<file path="src/rtl/ps2_key_decoder.sv">
// ps2_key_decoder: pops bytes from the ps2_keyboard receive FIFO and decodes
// PS/2 set-2 scan codes into key events. It handles the E0 (extended) and
// F0 (break) prefixes and keeps a held-key bitmap plus press pulses for the
// eight game keys.
//
// Ports
//   clk, rst        system clock (same as ps2_keyboard), async active-high reset
//   ps_data         FIFO head byte, valid while ps_ready=1
//   ps_ready        FIFO non-empty
//   ps_overflow     FIFO overflow flag
//   ps_rdn          active-low pop strobe, low for exactly one cycle per byte
//   key_valid       one-cycle event pulse qualifying key_code/key_ext/key_release
//   key_code        final (non-prefix) scan-code byte of the last event
//   key_ext         last event was preceded by E0
//   key_release     last event was preceded by F0
//   key_held        level bitmap: [0]L E0 6B [1]R E0 74 [2]U E0 75 [3]D E0 72
//                   [4]space 29 [5]W 1D [6]A 1C [7]D 23
//   key_press       one-cycle pulse on each key_held 0->1 edge
//   ovf_sticky      FIFO overflow seen since reset
module ps2_key_decoder #(
  parameter int unsigned TIMEOUT_CYCLES = 5_000_000,
  parameter int unsigned TCNT_W         = 23
) (
  input  logic       clk,
  input  logic       rst,
  input  logic [7:0] ps_data,
  input  logic       ps_ready,
  input  logic       ps_overflow,
  output logic       ps_rdn,
  output logic       key_valid,
  output logic [7:0] key_code,
  output logic       key_ext,
  output logic       key_release,
  output logic [7:0] key_held,
  output logic [7:0] key_press,
  output logic       ovf_sticky
);

  localparam int unsigned BYTE_W = 8;
  localparam int unsigned KEY_N  = 8;
  localparam logic [TCNT_W-1:0] TCNT_LAST = TCNT_W'(TIMEOUT_CYCLES - 1);

  typedef enum logic [1:0] {
    IDLE   = 2'd0,
    POP    = 2'd1,
    SETTLE = 2'd2
  } state_e;

  state_e state_q;
  state_e state_d;

  logic              pop_c;
  logic              proc_c;
  logic [BYTE_W-1:0] byte_r;
  logic              ext_r;
  logic              brk_r;
  logic [TCNT_W-1:0] tcnt_r;

  logic              is_ext_c;
  logic              is_brk_c;
  logic              is_ctl_c;
  logic              is_key_c;
  logic [KEY_N-1:0]  hit_c;
  logic [KEY_N-1:0]  held_upd_c;

  // FSM state register
  always_ff @(posedge clk or posedge rst) begin
    if (rst) begin
      state_q <= IDLE;
    end else begin
      state_q <= state_d;
    end
  end

  // FSM next state: one pop, one processing cycle, one dead cycle per byte
  always_comb begin
    state_d = state_q;
    case (state_q)
      IDLE:    if (ps_ready) state_d = POP;
      POP:     state_d = SETTLE;
      SETTLE:  state_d = IDLE;
      default: state_d = IDLE;
    endcase
  end

  // FSM outputs; the pop strobe is gated by rst so it reads high during reset
  always_comb begin
    pop_c  = 1'b0;
    proc_c = 1'b0;
    case (state_q)
      IDLE:    pop_c  = ps_ready & ~rst;
      POP:     proc_c = 1'b1;
      default: ;
    endcase
  end

  assign ps_rdn = ~pop_c;

  // Byte classification and game-key lookup (code and ext must both match)
  always_comb begin
    is_ext_c = (byte_r == 8'hE0);
    is_brk_c = (byte_r == 8'hF0);
    is_ctl_c = byte_r inside {8'hAA, 8'hFA, 8'hEE, 8'hFE};
    is_key_c = proc_c & ~is_ext_c & ~is_brk_c & ~is_ctl_c;
    hit_c    = '0;
    case ({ext_r, byte_r})
      {1'b1, 8'h6B}: hit_c[0] = 1'b1;
      {1'b1, 8'h74}: hit_c[1] = 1'b1;
      {1'b1, 8'h75}: hit_c[2] = 1'b1;
      {1'b1, 8'h72}: hit_c[3] = 1'b1;
      {1'b0, 8'h29}: hit_c[4] = 1'b1;
      {1'b0, 8'h1D}: hit_c[5] = 1'b1;
      {1'b0, 8'h1C}: hit_c[6] = 1'b1;
      {1'b0, 8'h23}: hit_c[7] = 1'b1;
      default:       hit_c    = '0;
    endcase
    held_upd_c = brk_r ? (key_held & ~hit_c) : (key_held | hit_c);
  end

  // Byte latch, prefix flags, timeout counter, event and bitmap registers
  always_ff @(posedge clk or posedge rst) begin
    if (rst) begin
      byte_r      <= '0;
      ext_r       <= 1'b0;
      brk_r       <= 1'b0;
      tcnt_r      <= '0;
      key_valid   <= 1'b0;
      key_code    <= '0;
      key_ext     <= 1'b0;
      key_release <= 1'b0;
      key_held    <= '0;
      key_press   <= '0;
      ovf_sticky  <= 1'b0;
    end else begin
      key_valid <= 1'b0;
      key_press <= '0;

      if (pop_c) begin
        byte_r <= ps_data;
      end

      if (is_key_c) begin
        key_valid   <= 1'b1;
        key_code    <= byte_r;
        key_ext     <= ext_r;
        key_release <= brk_r;
      end

      // A processed byte restarts the timeout; a lone prefix expires after
      // TIMEOUT_CYCLES idle cycles so a lost byte cannot poison later keys.
      if (proc_c) begin
        tcnt_r <= '0;
        if (is_ext_c) begin
          ext_r <= 1'b1;
        end else if (is_brk_c) begin
          brk_r <= 1'b1;
        end else begin
          ext_r <= 1'b0;
          brk_r <= 1'b0;
        end
      end else if (ext_r | brk_r) begin
        if (tcnt_r == TCNT_LAST) begin
          ext_r  <= 1'b0;
          brk_r  <= 1'b0;
          tcnt_r <= '0;
        end else begin
          tcnt_r <= tcnt_r + TCNT_W'(1);
        end
      end else begin
        tcnt_r <= '0;
      end

      // Overflow means bytes were lost, so held state and prefixes are stale
      if (ps_overflow) begin
        ovf_sticky <= 1'b1;
        key_held   <= '0;
        ext_r      <= 1'b0;
        brk_r      <= 1'b0;
        tcnt_r     <= '0;
      end else if (is_key_c) begin
        key_held  <= held_upd_c;
        key_press <= held_upd_c & ~key_held;
      end
    end
  end

endmodule

</file>
<file path="config.mk">
export PLATFORM = asap7
export DESIGN_NAME = ps2_key_decoder
export DESIGN_NICKNAME = d
export VERILOG_FILES = /design/src/rtl/ps2_key_decoder.sv
export SDC_FILE = /design/constraint.sdc
export NUM_CORES = 1
export LEC_CHECK = 0
export BUFFER_PORTS_ARGS = -buffer_cell BUFx2_ASAP7_75t_R
export CORE_UTILIZATION = 53
export CORNER = WC
export DETAILED_ROUTE_END_ITERATION = 8
export GPL_TIMING_DRIVEN = 0
export MAX_ROUTING_LAYER = M5
export PLACE_DENSITY = 0.78
export SYNTH_ARGS = -nofsm -noshare
export SYNTH_HDL_FRONTEND = slang
export SYNTH_SLANG_ARGS = --single-unit
</file>
<file path="constraint.sdc">
# times in ps, capacitances in fF
create_clock -name clk -period 660 [get_ports clk]
set_input_delay 99 -clock clk [delete_from_list [all_inputs] [get_ports clk]]
set_output_delay 99 -clock clk [all_outputs]
set_load 0.5 [all_outputs]
</file>
==> results of run 1 <==
path summary, 6_finish.rpt:
kind                                 start          end  slack, ps  cells past startpoint
worst max-delay path             tcnt_r[0]   tcnt_r[20]        117                      8
worst min-delay path                   rst    byte_r[6]         14                      2
worst max register to register   tcnt_r[0]   tcnt_r[20]        117                      8
worst min register to register  ovf_sticky   ovf_sticky         78                      1
max in group asynchronous              rst  key_held[5]        542                      3
min in group clk                ps_data[2]    byte_r[2]         31                      2
sequential cells by signal (all words and copies together), names as in the netlist:
signal and count:
tcnt_r 23, byte_r 8, key_code 8, key_held 8
key_press 8, state_q 2, brk_r 1, ext_r 1
key_ext 1, key_release 1, key_valid 1, ovf_sticky 1
metal layers:
metal  wire (µm)  GRT usage
M5            27     0.0286
M4            88     0.0308
M6             0          -
M7             0          -
M3           402      0.169
M2           273      0.180
metrics by stage:
stage                     area [µm²]  instances  hold WS, ps  worst slack (ps)
after global routing            55.6        496         3.37              98.7
after global placement          53.5        479         78.6              70.0
after CTS                       55.6        496         12.4               114
after detailed placement        54.1        481         79.6               128
after floorplan                 48.6        371         75.2               146
final                           55.6        496         13.9               117
power breakdown:
group	switching [mW]	leakage [nW]	internal, mW
combinational	0.0296	393	0.0251
sequential	0.00489	131	0.0746
clock	0.0298	22.7	0.0258
total	0.0643	547	0.125
logic make-up (layout without fill, tap and decap cells):
| group | after synthesis | in the layout | share of synthesized area |
|---|---|---|---|
| and+or+nand+nor | 127 | 127 | 0.259 |
| other | 1 | 63 | 0.000953 |
| xor gates and xnor gates | 6 | 6 | 0.0210 |
| DFF | 63 | 63 | 0.520 |
| AOI/OAI and AO/OA | 51 | 51 | 0.124 |
| buffers and inverters | 61 | 118 | 0.0750 |
layout make-up:
type                    instances  area (µm²)
plain buffers                  21        1.69
clock buffers                  13        1.28
clock inverters                 2       0.160
fillers                       457        29.2
inverters                      40        1.78
multi-input cells             184        18.5
flip-flops and latches         63        23.9
well taps                      68        1.98
tie cells                      63        2.76
repair buffers                 42        3.50
cells in the mapped netlist (3+ instances only):
cell	instances
AND2x2	7
AND3x1	30
AND4x1	5
AND5x1	4
AO21x1	9
AO32x1	3
AOI21x1	5
BUFx2	18
DFFASRHQNx1	63
INVx1	40
NAND2x1	35
NOR2x1	8
OA21x2	22
OAI21x1	7
OR2x2	8
OR3x1	10
OR4x1	8
OR5x1	8
XOR2x2	5
==> results.json, run 1 <==
{
  "yosys_warnings": 1,
  "synth.distinct_cells": 31,
  "async_reset_ff_frac": 1.00,
  "cts_tree": "built",
  "max-cap-violations": 0,
  "final_cell_mix": "BUFx2, DFFASRHQNx1, TIEHIx1, INVx1, NAND2x1",
  "cp_max_fo": 10,
  "power_density_nw_per_um2": 3420,
  "vias_per_cell": 6.37,
  "worstSetupPathType": "reg -> reg",
  "grt_max_degree": 30,
  "slew_violations": 0,
  "cts_sinks": 63,
  "seq_area_frac_synth": 0.520,
  "worst_slew_pin_slew_ps": 105,
  "num_rows": 34,
  "fp.dieH_um": 11.3,
  "start_util": 0.541,
  "die_x_um": 11.3,
  "drtIter0Drc": 91,
  "critPathTopFamily": "simple AND/OR/NAND/NOR gates",
  "core_um2": 84.8,
  "netlist_area_um2": 45.9,
  "cp.arrival_ps": 608,
  "grt_pass1_vias": 2972,
  "yosysTopAreaCellShare": 0.520,
  "end_kind": "flip-flop",
  "fin_crit_ps": 543,
  "synth_flop_cell": "DFFASRHQNx1",
  "place_congestion": 0.585,
  "hold_buffers": 0,
  "tns_ps": 0,
  "drive_gt1_frac": 0.294,
  "skew_ps": 9.37,
  "slew_headroom": 0.670,
  "fin_nets": 436,
  "synth_top_area_cell": "DFFASRHQNx1",
  "drc_errors": 0,
  "num_io_pins": 41,
  "dr.pass1.iters": 4,
  "peakVddDrop_v": 0.00127,
  "crit_chain": "OR5x1, BUFx3, OR5x1, BUFx6f, OR4x1, OAI21x1, OA211x2, BUFx6f",
  "hold_viol_final": 0,
  "grtUsageTotal": 0.108,
  "clkTransAtPathRegs_ps": 47,
  "min_path_type": "in -> async",
  "finalPower_mw": 0.190,
  "grt_setup_unrepaired": "no",
  "status": "complete, no violations",
  "fmax_ghz": 1.84,
  "root_buffer": "BUFx2",
  "synth-seq-cells": 63,
  "synth.top_cells.by_area": "DFFASRHQNx1, NAND2x1, AND3x1, OA21x2, INVx1",
  "cts_resized": 0,
  "final_util": 0.655,
  "area_growth_pct": 21.1,
  "final_antenna_net_count": 0,
  "cpPeakStageDelay_ps": 124,
  "min_period_over_period": 0.823,
  "cp_num_buf_inv": 3,
  "required_ps": 724,
  "start_kind": "flip-flop",
  "slowest_stage": "DFFASRHQNx1",
  "portBuffers": 40,
  "vias": 3160,
  "htree_levels": 3,
  "dp_hpwl_um": 607,
  "die-area_um2": 128,
  "cts_buffers": 9,
  "synth_cells": 309,
  "clkLatencyLatePin_ps": 94,
  "diodes": 0,
  "setup_viol": 0,
  "overflow": 0,
  "wl_um": 792,
  "post_drt_wl_per_cell_um": 1.60,
  "final_common_cell": "BUFx2",
  "postCtsSetupBuffers": 0,
  "grt_first_pass_wirelength_um": 1350,
  "leakage_nw": 547,
  "cts_buffer_depth": 2,
  "postSynthAreaPerCell_um2": 0.149
}
No activity file was read; power rests on OpenSTA's default activity.
==> inputs of run 2 (changes only) <==
clock period = 440 ps   (was 660 ps; I/O delays follow)
==> run 2 against run 1 <==
  * Register-to-register slack got worse by 170 ps
  * Utilization increased by 5.5 points
  * Via count increased by 7.3%
  * Sequential share of layout area decreased by 3.3 points
  * Combinational power increased by 92%
  * Critical path type unchanged
  * Die area unchanged
  * Final area increased by 8.3%
  * Wire length increased by 11%
  * Critical path depth decreased by 1
  * Largest cell class unchanged
  * The run now ends with setup timing unresolved
==> results.json, run 2 (synthesis gave the netlist of run 1 again) <==
{
  "min_period_over_period": 1.11,
  "worst_slack_ps": -49.5,
  "slowest_stage": "DFFASRHQNx1",
  "slew_headroom": 0.688,
  "htree_levels": 3,
  "dr.pass1.iters": 4,
  "r2r_start": "tcnt_r[3]",
  "fmax_ghz": 2.04,
  "cts_buffers": 9,
  "grt_pass1_vias": 3033,
  "ff2ff_setup_slack_ps": -49,
  "die_x_um": 11.3,
  "clkLatencyLatePin_ps": 96,
  "num_io_pins": 41,
  "fp.dieH_um": 11.3,
  "final_antenna_net_count": 0,
  "status": "complete, but fails checks",
  "wl_um": 883,
  "num_rows": 34,
  "tns_ps": -479,
  "final_util": 0.710,
  "grt_max_degree": 27,
  "required_ps": 508,
  "switching_share": 0.344,
  "end_kind": "flip-flop",
  "largest_register": "tcnt_r",
  "placedCellCount": 481,
  "p_int_mw": 0.203,
  "post_drt_wl_per_cell_um": 1.63,
  "vias_per_cell": 6.26,
  "critPathLaunch": "tcnt_r[3]",
  "r2r_cells": 7,
  "cts_sinks": 63,
  "root_buffer": "BUFx2",
  "die-area_um2": 128,
  "worst_slew_pin_slew_ps": 99.8,
  "dpl-instance-area_um2": 54.2,
  "final_common_cell": "BUFx2",
  "vias": 3391,
  "portBuffers": 40,
  "core_um2": 84.8,
  "slew_violations": 0,
  "place_congestion": 0.596,
  "pwr-share-seq": 0.382,
  "cts_tree": "built",
  "power_density_nw_per_um2": 5160,
  "max-cap-violations": 0,
  "drive_gt1_frac": 0.373,
  "grtUsageTotal": 0.111,
  "setup_viol": 18,
  "critPathTopFamily": "simple AND/OR/NAND/NOR gates",
  "final_cells": 542,
  "drc_errors": 0,
  "diodes": 0,
  "cpPeakStageDelay_ps": 103,
  "clkTransAtPathRegs_ps": 53,
  "fin_crit_ps": 489,
  "cp.depth": 7,
  "cp_num_buf_inv": 2,
  "worstSetupPathType": "reg -> reg",
  "share_comb_of_total_power": 0.341,
  "min_path_type": "in -> async",
  "dp_hpwl_um": 605,
  "area_growth_pct": 31.2,
  "drtIter0Drc": 74,
  "fin_nets": 481,
  "cp.arrival_ps": 558,
  "leakage_nw": 641,
  "skew_ps": 11.0,
  "hold_viol_final": 0,
  "cp_max_fo": 7,
  "final_area_um2": 60.2,
  "grt_first_pass_wirelength_um": 1390,
  "overflow": 0,
  "peakVddDrop_v": 0.00201,
  "final_cell_mix": "BUFx2, DFFASRHQNx1, TIEHIx1, INVx1, NAND2x1",
  "start_util": 0.541,
  "largest_register_ffs": 23,
  "crit_chain": "OR5x1, OR5x1, BUFx6f, BUFx6f, OR3x1, XOR2x2, AND2x2",
  "violations": "setup timing",
  "power.switching_mw": 0.107,
  "grt_setup_unrepaired": "yes",
  "start_kind": "flip-flop",
  "cts_buffer_depth": 2,
  "p_clk_frac": 0.277
}
-- run 2: cell types whose count changed in the layout (fill, tap and decap cells not counted), sizes merged --
| cell | before | now |
|---|---|---|
| INV | 42 | 44 |
| BUF | 76 | 120 |
-- run 2: metal layers --
| metal | global-route usage | routed length (µm) | vias to the layer above | share of wire |
|---|---|---|---|---|
| M5 | 0.0320 | 29 | 0 | 0.033 |
| M1 | - | - | 1294 | - |
| M4 | 0.0235 | 86 | 40 | 0.097 |
| M7 | - | 0 | - | 0 |
| M2 | 0.184 | 300 | 1857 | 0.34 |
| M3 | 0.179 | 466 | 200 | 0.53 |
| M6 | - | 0 | 0 | 0 |
-- run 2: worst register-to-register path, stage delays in order, from the launching register on --
cell and delay, ps:
DFFASRHQNx1 103, OR5x1 85, OR5x1 81, BUFx6f 37
BUFx6f 27, OR3x1 51, XOR2x2 53, AND2x2 28
-- run 2: final timing paths --
| path | endpoint |
|---|---|
| setup / recovery | tcnt_r[22] |
| hold / removal | byte_r[6] |
| setup reg to reg | tcnt_r[22] |
| hold reg to reg | ovf_sticky |
| max in group asynchronous | key_press[1] |
| min in group clk | byte_r[7] |
-- run 2: timing repair --
action	CTS	global route
hold buffers	9	0
setup endpoints to repair	36	36
gates resized for setup	14	26
hold endpoints to repair	20	0
gates cloned	0	2
pin swaps	10	15
setup buffers	20	19
-- run 2: layout make-up --
type,instances,area (µm²)
fillers,420,24.6
flip-flops and latches,63,23.9
well taps,68,1.98
clock inverters,4,0.335
clock buffers,12,1.18
inverters,40,1.81
multi-input cells,184,18.8
plain buffers,16,1.98
tie cells,63,2.76
repair buffers,92,7.51
-- run 2: power by group through the flow --
stage / combinational (mW) / clock, mW / sequential (mW)
6_report: 0.106 / 0.0860 / 0.119
2_1_floorplan: 0.0612 / 0 / 0.122
4_1_cts: 0.0923 / 0.0870 / 0.118
3_5_place_dp: 0.0826 / 0 / 0.123
3_3_place_gp: 0.0802 / 0 / 0.122
5_1_grt: 0.110 / 0.0910 / 0.120
-- run 2: stage by stage --
step,power (mW),hold WS [ps],setup slack [ps]
final,0.311,5.97,-49.5
after global routing,0.321,0.804,-59.2
after CTS,0.298,5.15,-72.5
after detailed placement,0.205,80.1,-94.0
after global placement,0.203,78.5,-92.1
after floorplan,0.183,75.2,-73.7
==> inputs of run 3 (changes only) <==
ABC_AREA = 1   (was not set)
CORE_UTILIZATION = 54   (was 53)
==> run 3 against run 2 <==
  * The flow now finishes without violations
  * Flip-flop and latch count did not move
  * Clock power up 22%
  * Clock-buffer cell count is 4 higher
  * Maximum frequency increased by 15%
  * Non-clock buffer count is 35 lower
==> results.json, run 3 <==
{
  "status": "complete, no violations",
  "pwr-share-seq": 0.348,
  "hold_ws_ps": 10.2,
  "vias_per_cell": 5.92,
  "async_reset_ff_frac": 1.00,
  "crit_chain": "AND2x2, AND2x2, NAND2x1, NOR2x1, AOI21x1, BUFx3, AND3x1",
  "worstHoldStart": "ps_data[2]",
  "regToRegEndpoint": "tcnt_r[1]",
  "fin_crit_ps": 424,
  "slew_violations": 0,
  "root_buffer": "BUFx2",
  "grt_first_pass_wirelength_um": 1560,
  "cp_max_fo": 10,
  "dr.pass1.iters": 3,
  "share_comb_of_total_power": 0.318,
  "start_kind": "flip-flop",
  "overflow": 0,
  "leakage_nw": 668,
  "vias": 3624,
  "synth_top_area_cell": "DFFASRHQNx1",
  "synth_flop_cell": "DFFASRHQNx1",
  "synth.top_cells.by_area": "DFFASRHQNx1, NAND2x1, NOR2x1, OAI21x1, AND2x2",
  "num_rows": 36,
  "htree_levels": 3,
  "power_density_nw_per_um2": 4740,
  "final_antenna_net_count": 0,
  "portBuffers": 40,
  "synthXorXnorAreaFrac": 0.0118,
  "synth_common_cells": "NAND2x1, DFFASRHQNx1, INVx1, NOR2x1, AND2x2",
  "cts_tree": "built",
  "whs_endpoint": "byte_r[2]",
  "grtUsageTotal": 0.105,
  "grt_pass1_vias": 3403,
  "post_drt_wl_per_cell_um": 1.50,
  "cpPeakStageDelay_ps": 130,
  "netlist_area_um2": 54.6,
  "worst_path_most_repeated_cell": "AND2x2",
  "num_io_pins": 41,
  "peakVddDrop_v": 0.00171,
  "final_area_um2": 66.5,
  "drc_errors": 0,
  "end_kind": "flip-flop",
  "min_path_type": "in -> reg",
  "yosys.area_share.adder": 0,
  "synth.distinct_cells": 27,
  "power.switching_mw": 0.109,
  "yosys.area_share.simple": 0.367,
  "clkTransAtPathRegs_ps": 50,
  "cp.arrival_ps": 487,
  "worst_slew_pin_slew_ps": 135,
  "min_period_over_period": 0.964,
  "required_ps": 503,
  "die_x_um": 12.1,
  "dpl-instance-area_um2": 62.9,
  "core_um2": 97.1,
  "hold_depth": 3,
  "skew_ps": 11.0,
  "seq_area_frac_synth": 0.438,
  "grt_max_degree": 26,
  "yosys.cell_count.top_type": "NAND2x1",
  "synth-seq-cells": 63,
  "switching_share": 0.347,
  "final_common_cell": "BUFx2",
  "area_growth_pct": 21.9,
  "drive_gt1_frac": 0.254,
  "worstSetupPathType": "reg -> reg",
  "postSynthAreaPerCell_um2": 0.137,
  "start_util": 0.562,
  "largest_register_ffs": 23,
  "grt_setup_unrepaired": "no",
  "wl_um": 916,
  "synth_comb_area_leader": "simple AND/OR/NAND/NOR gates",
  "clkLatencyLatePin_ps": 96,
  "r2r_start": "tcnt_r[15]",
  "place_congestion": 0.567,
  "yosysTopAreaCellShare": 0.438,
  "final_cell_mix": "BUFx2, NAND2x1, DFFASRHQNx1, TIEHIx1, INVx1",
  "slew_headroom": 0.578,
  "fin_nets": 547,
  "largest_register": "tcnt_r",
  "cts_buffer_depth": 2,
  "synth_compound_area_frac": 0.107,
  "slowest_stage": "DFFASRHQNx1",
  "max-cap-violations": 0,
  "yosys_warnings": 1,
  "p_clk_frac": 0.333,
  "cts_buffers": 9,
  "cts_sinks": 63,
  "p_int_mw": 0.205,
  "die-area_um2": 145,
  "fmax_ghz": 2.36,
  "tns_ps": 0,
  "multi_input_area_um2": 26.6,
  "ff2ff_setup_slack_ps": 16,
  "diodes": 0,
  "synth_cells": 399,
  "fill_cells": 522,
  "fp.dieH_um": 12.1,
  "hold_viol_final": 0,
  "drtIter0Drc": 61,
  "final-seq-area_um2": 23.9,
  "dp_hpwl_um": 705,
  "r2r_cells": 7,
  "setup_viol": 0
}
[run 3: cell families (layout without fill, tap and decap cells)]
| family | Yosys count | in the layout |
|---|---|---|
| and+or+nand+nor | 207 | 207 |
| buffers and inverters | 71 | 150 |
| DFF | 63 | 63 |
| AOI/OAI and AO/OA | 53 | 53 |
| xor gates and xnor gates | 4 | 4 |
| other | 1 | 63 |
[run 3: repair_timing]
item | in CTS | in global routing
resized for setup | 1 | 1
setup endpoints to repair | 6 | 32
pin swaps | 0 | 2
endpoints found under the hold margin | 24 | 0
cloned | 0 | 0
setup buffers | 2 | 17
hold buffers | 2 | 0
[run 3: power groups by stage]
stage	clock network [mW]	registers [mW]	logic, mW
2_1_floorplan	0	0.114	0.0710
3_3_place_gp	0	0.115	0.0872
3_5_place_dp	0	0.116	0.0893
4_1_cts	0.106	0.112	0.0917
5_1_grt	0.110	0.110	0.106
6_report	0.105	0.110	0.100
[run 3: critical path, delay by kind of cell, from the launching register on]
kind                   cells  cell delay [ps]
AOI/OAI and AO/OA          1               39
DFF                        1              130
and+or+nand+nor            5              163
buffers and inverters      1               57
[run 3: final cells by class]
cell class | instances | share of cell area
inverters | 61 | 0.0416
well taps | 72 | 0.0316
multi-input cells | 264 | 0.400
plain buffers | 10 | 0.0215
flip-flops and latches | 63 | 0.359
clock buffers | 16 | 0.0285
repair buffers | 63 | 0.0765
tie cells | 63 | 0.0414
[run 3: metrics by stage]
| stage | cells | worst slack (ps) | total power, mW | util |
|---|---|---|---|---|
| after floorplan | 461 | 19.9 | 0.185 | - |
| after global routing | 612 | 5.83 | 0.327 | 0.685 |
| after CTS | 595 | 1.99 | 0.309 | 0.670 |
| after global placement | 573 | -96.8 | 0.203 | 0.642 |
| after detailed placement | 575 | 6.50 | 0.205 | 0.647 |
| final | 612 | 15.8 | 0.315 | 0.685 |
[run 3: worst max path at each step]
stage | startpoint | end | slack, ps
floorplan | rst | byte_r[7] | 20
global placement | rst | ps_rdn | -97
detailed placement | byte_r[4] | key_code[4] | 6
CTS | byte_r[2] | key_ext | 2
global route | tcnt_r[8] | tcnt_r[1] | 6
finish | tcnt_r[15] | tcnt_r[1] | 16
[run 3: routing by layer]
| metal | track usage | vias up | wire length (µm) |
|---|---|---|---|
| M3 | 0.151 | 181 | 426 |
| M2 | 0.198 | 1969 | 389 |
| M6 | - | 0 | 0 |
| M4 | 0.0193 | 31 | 72 |
| M1 | - | 1443 | - |
| M7 | - | - | 0 |
| M5 | 0.0281 | 0 | 27 |
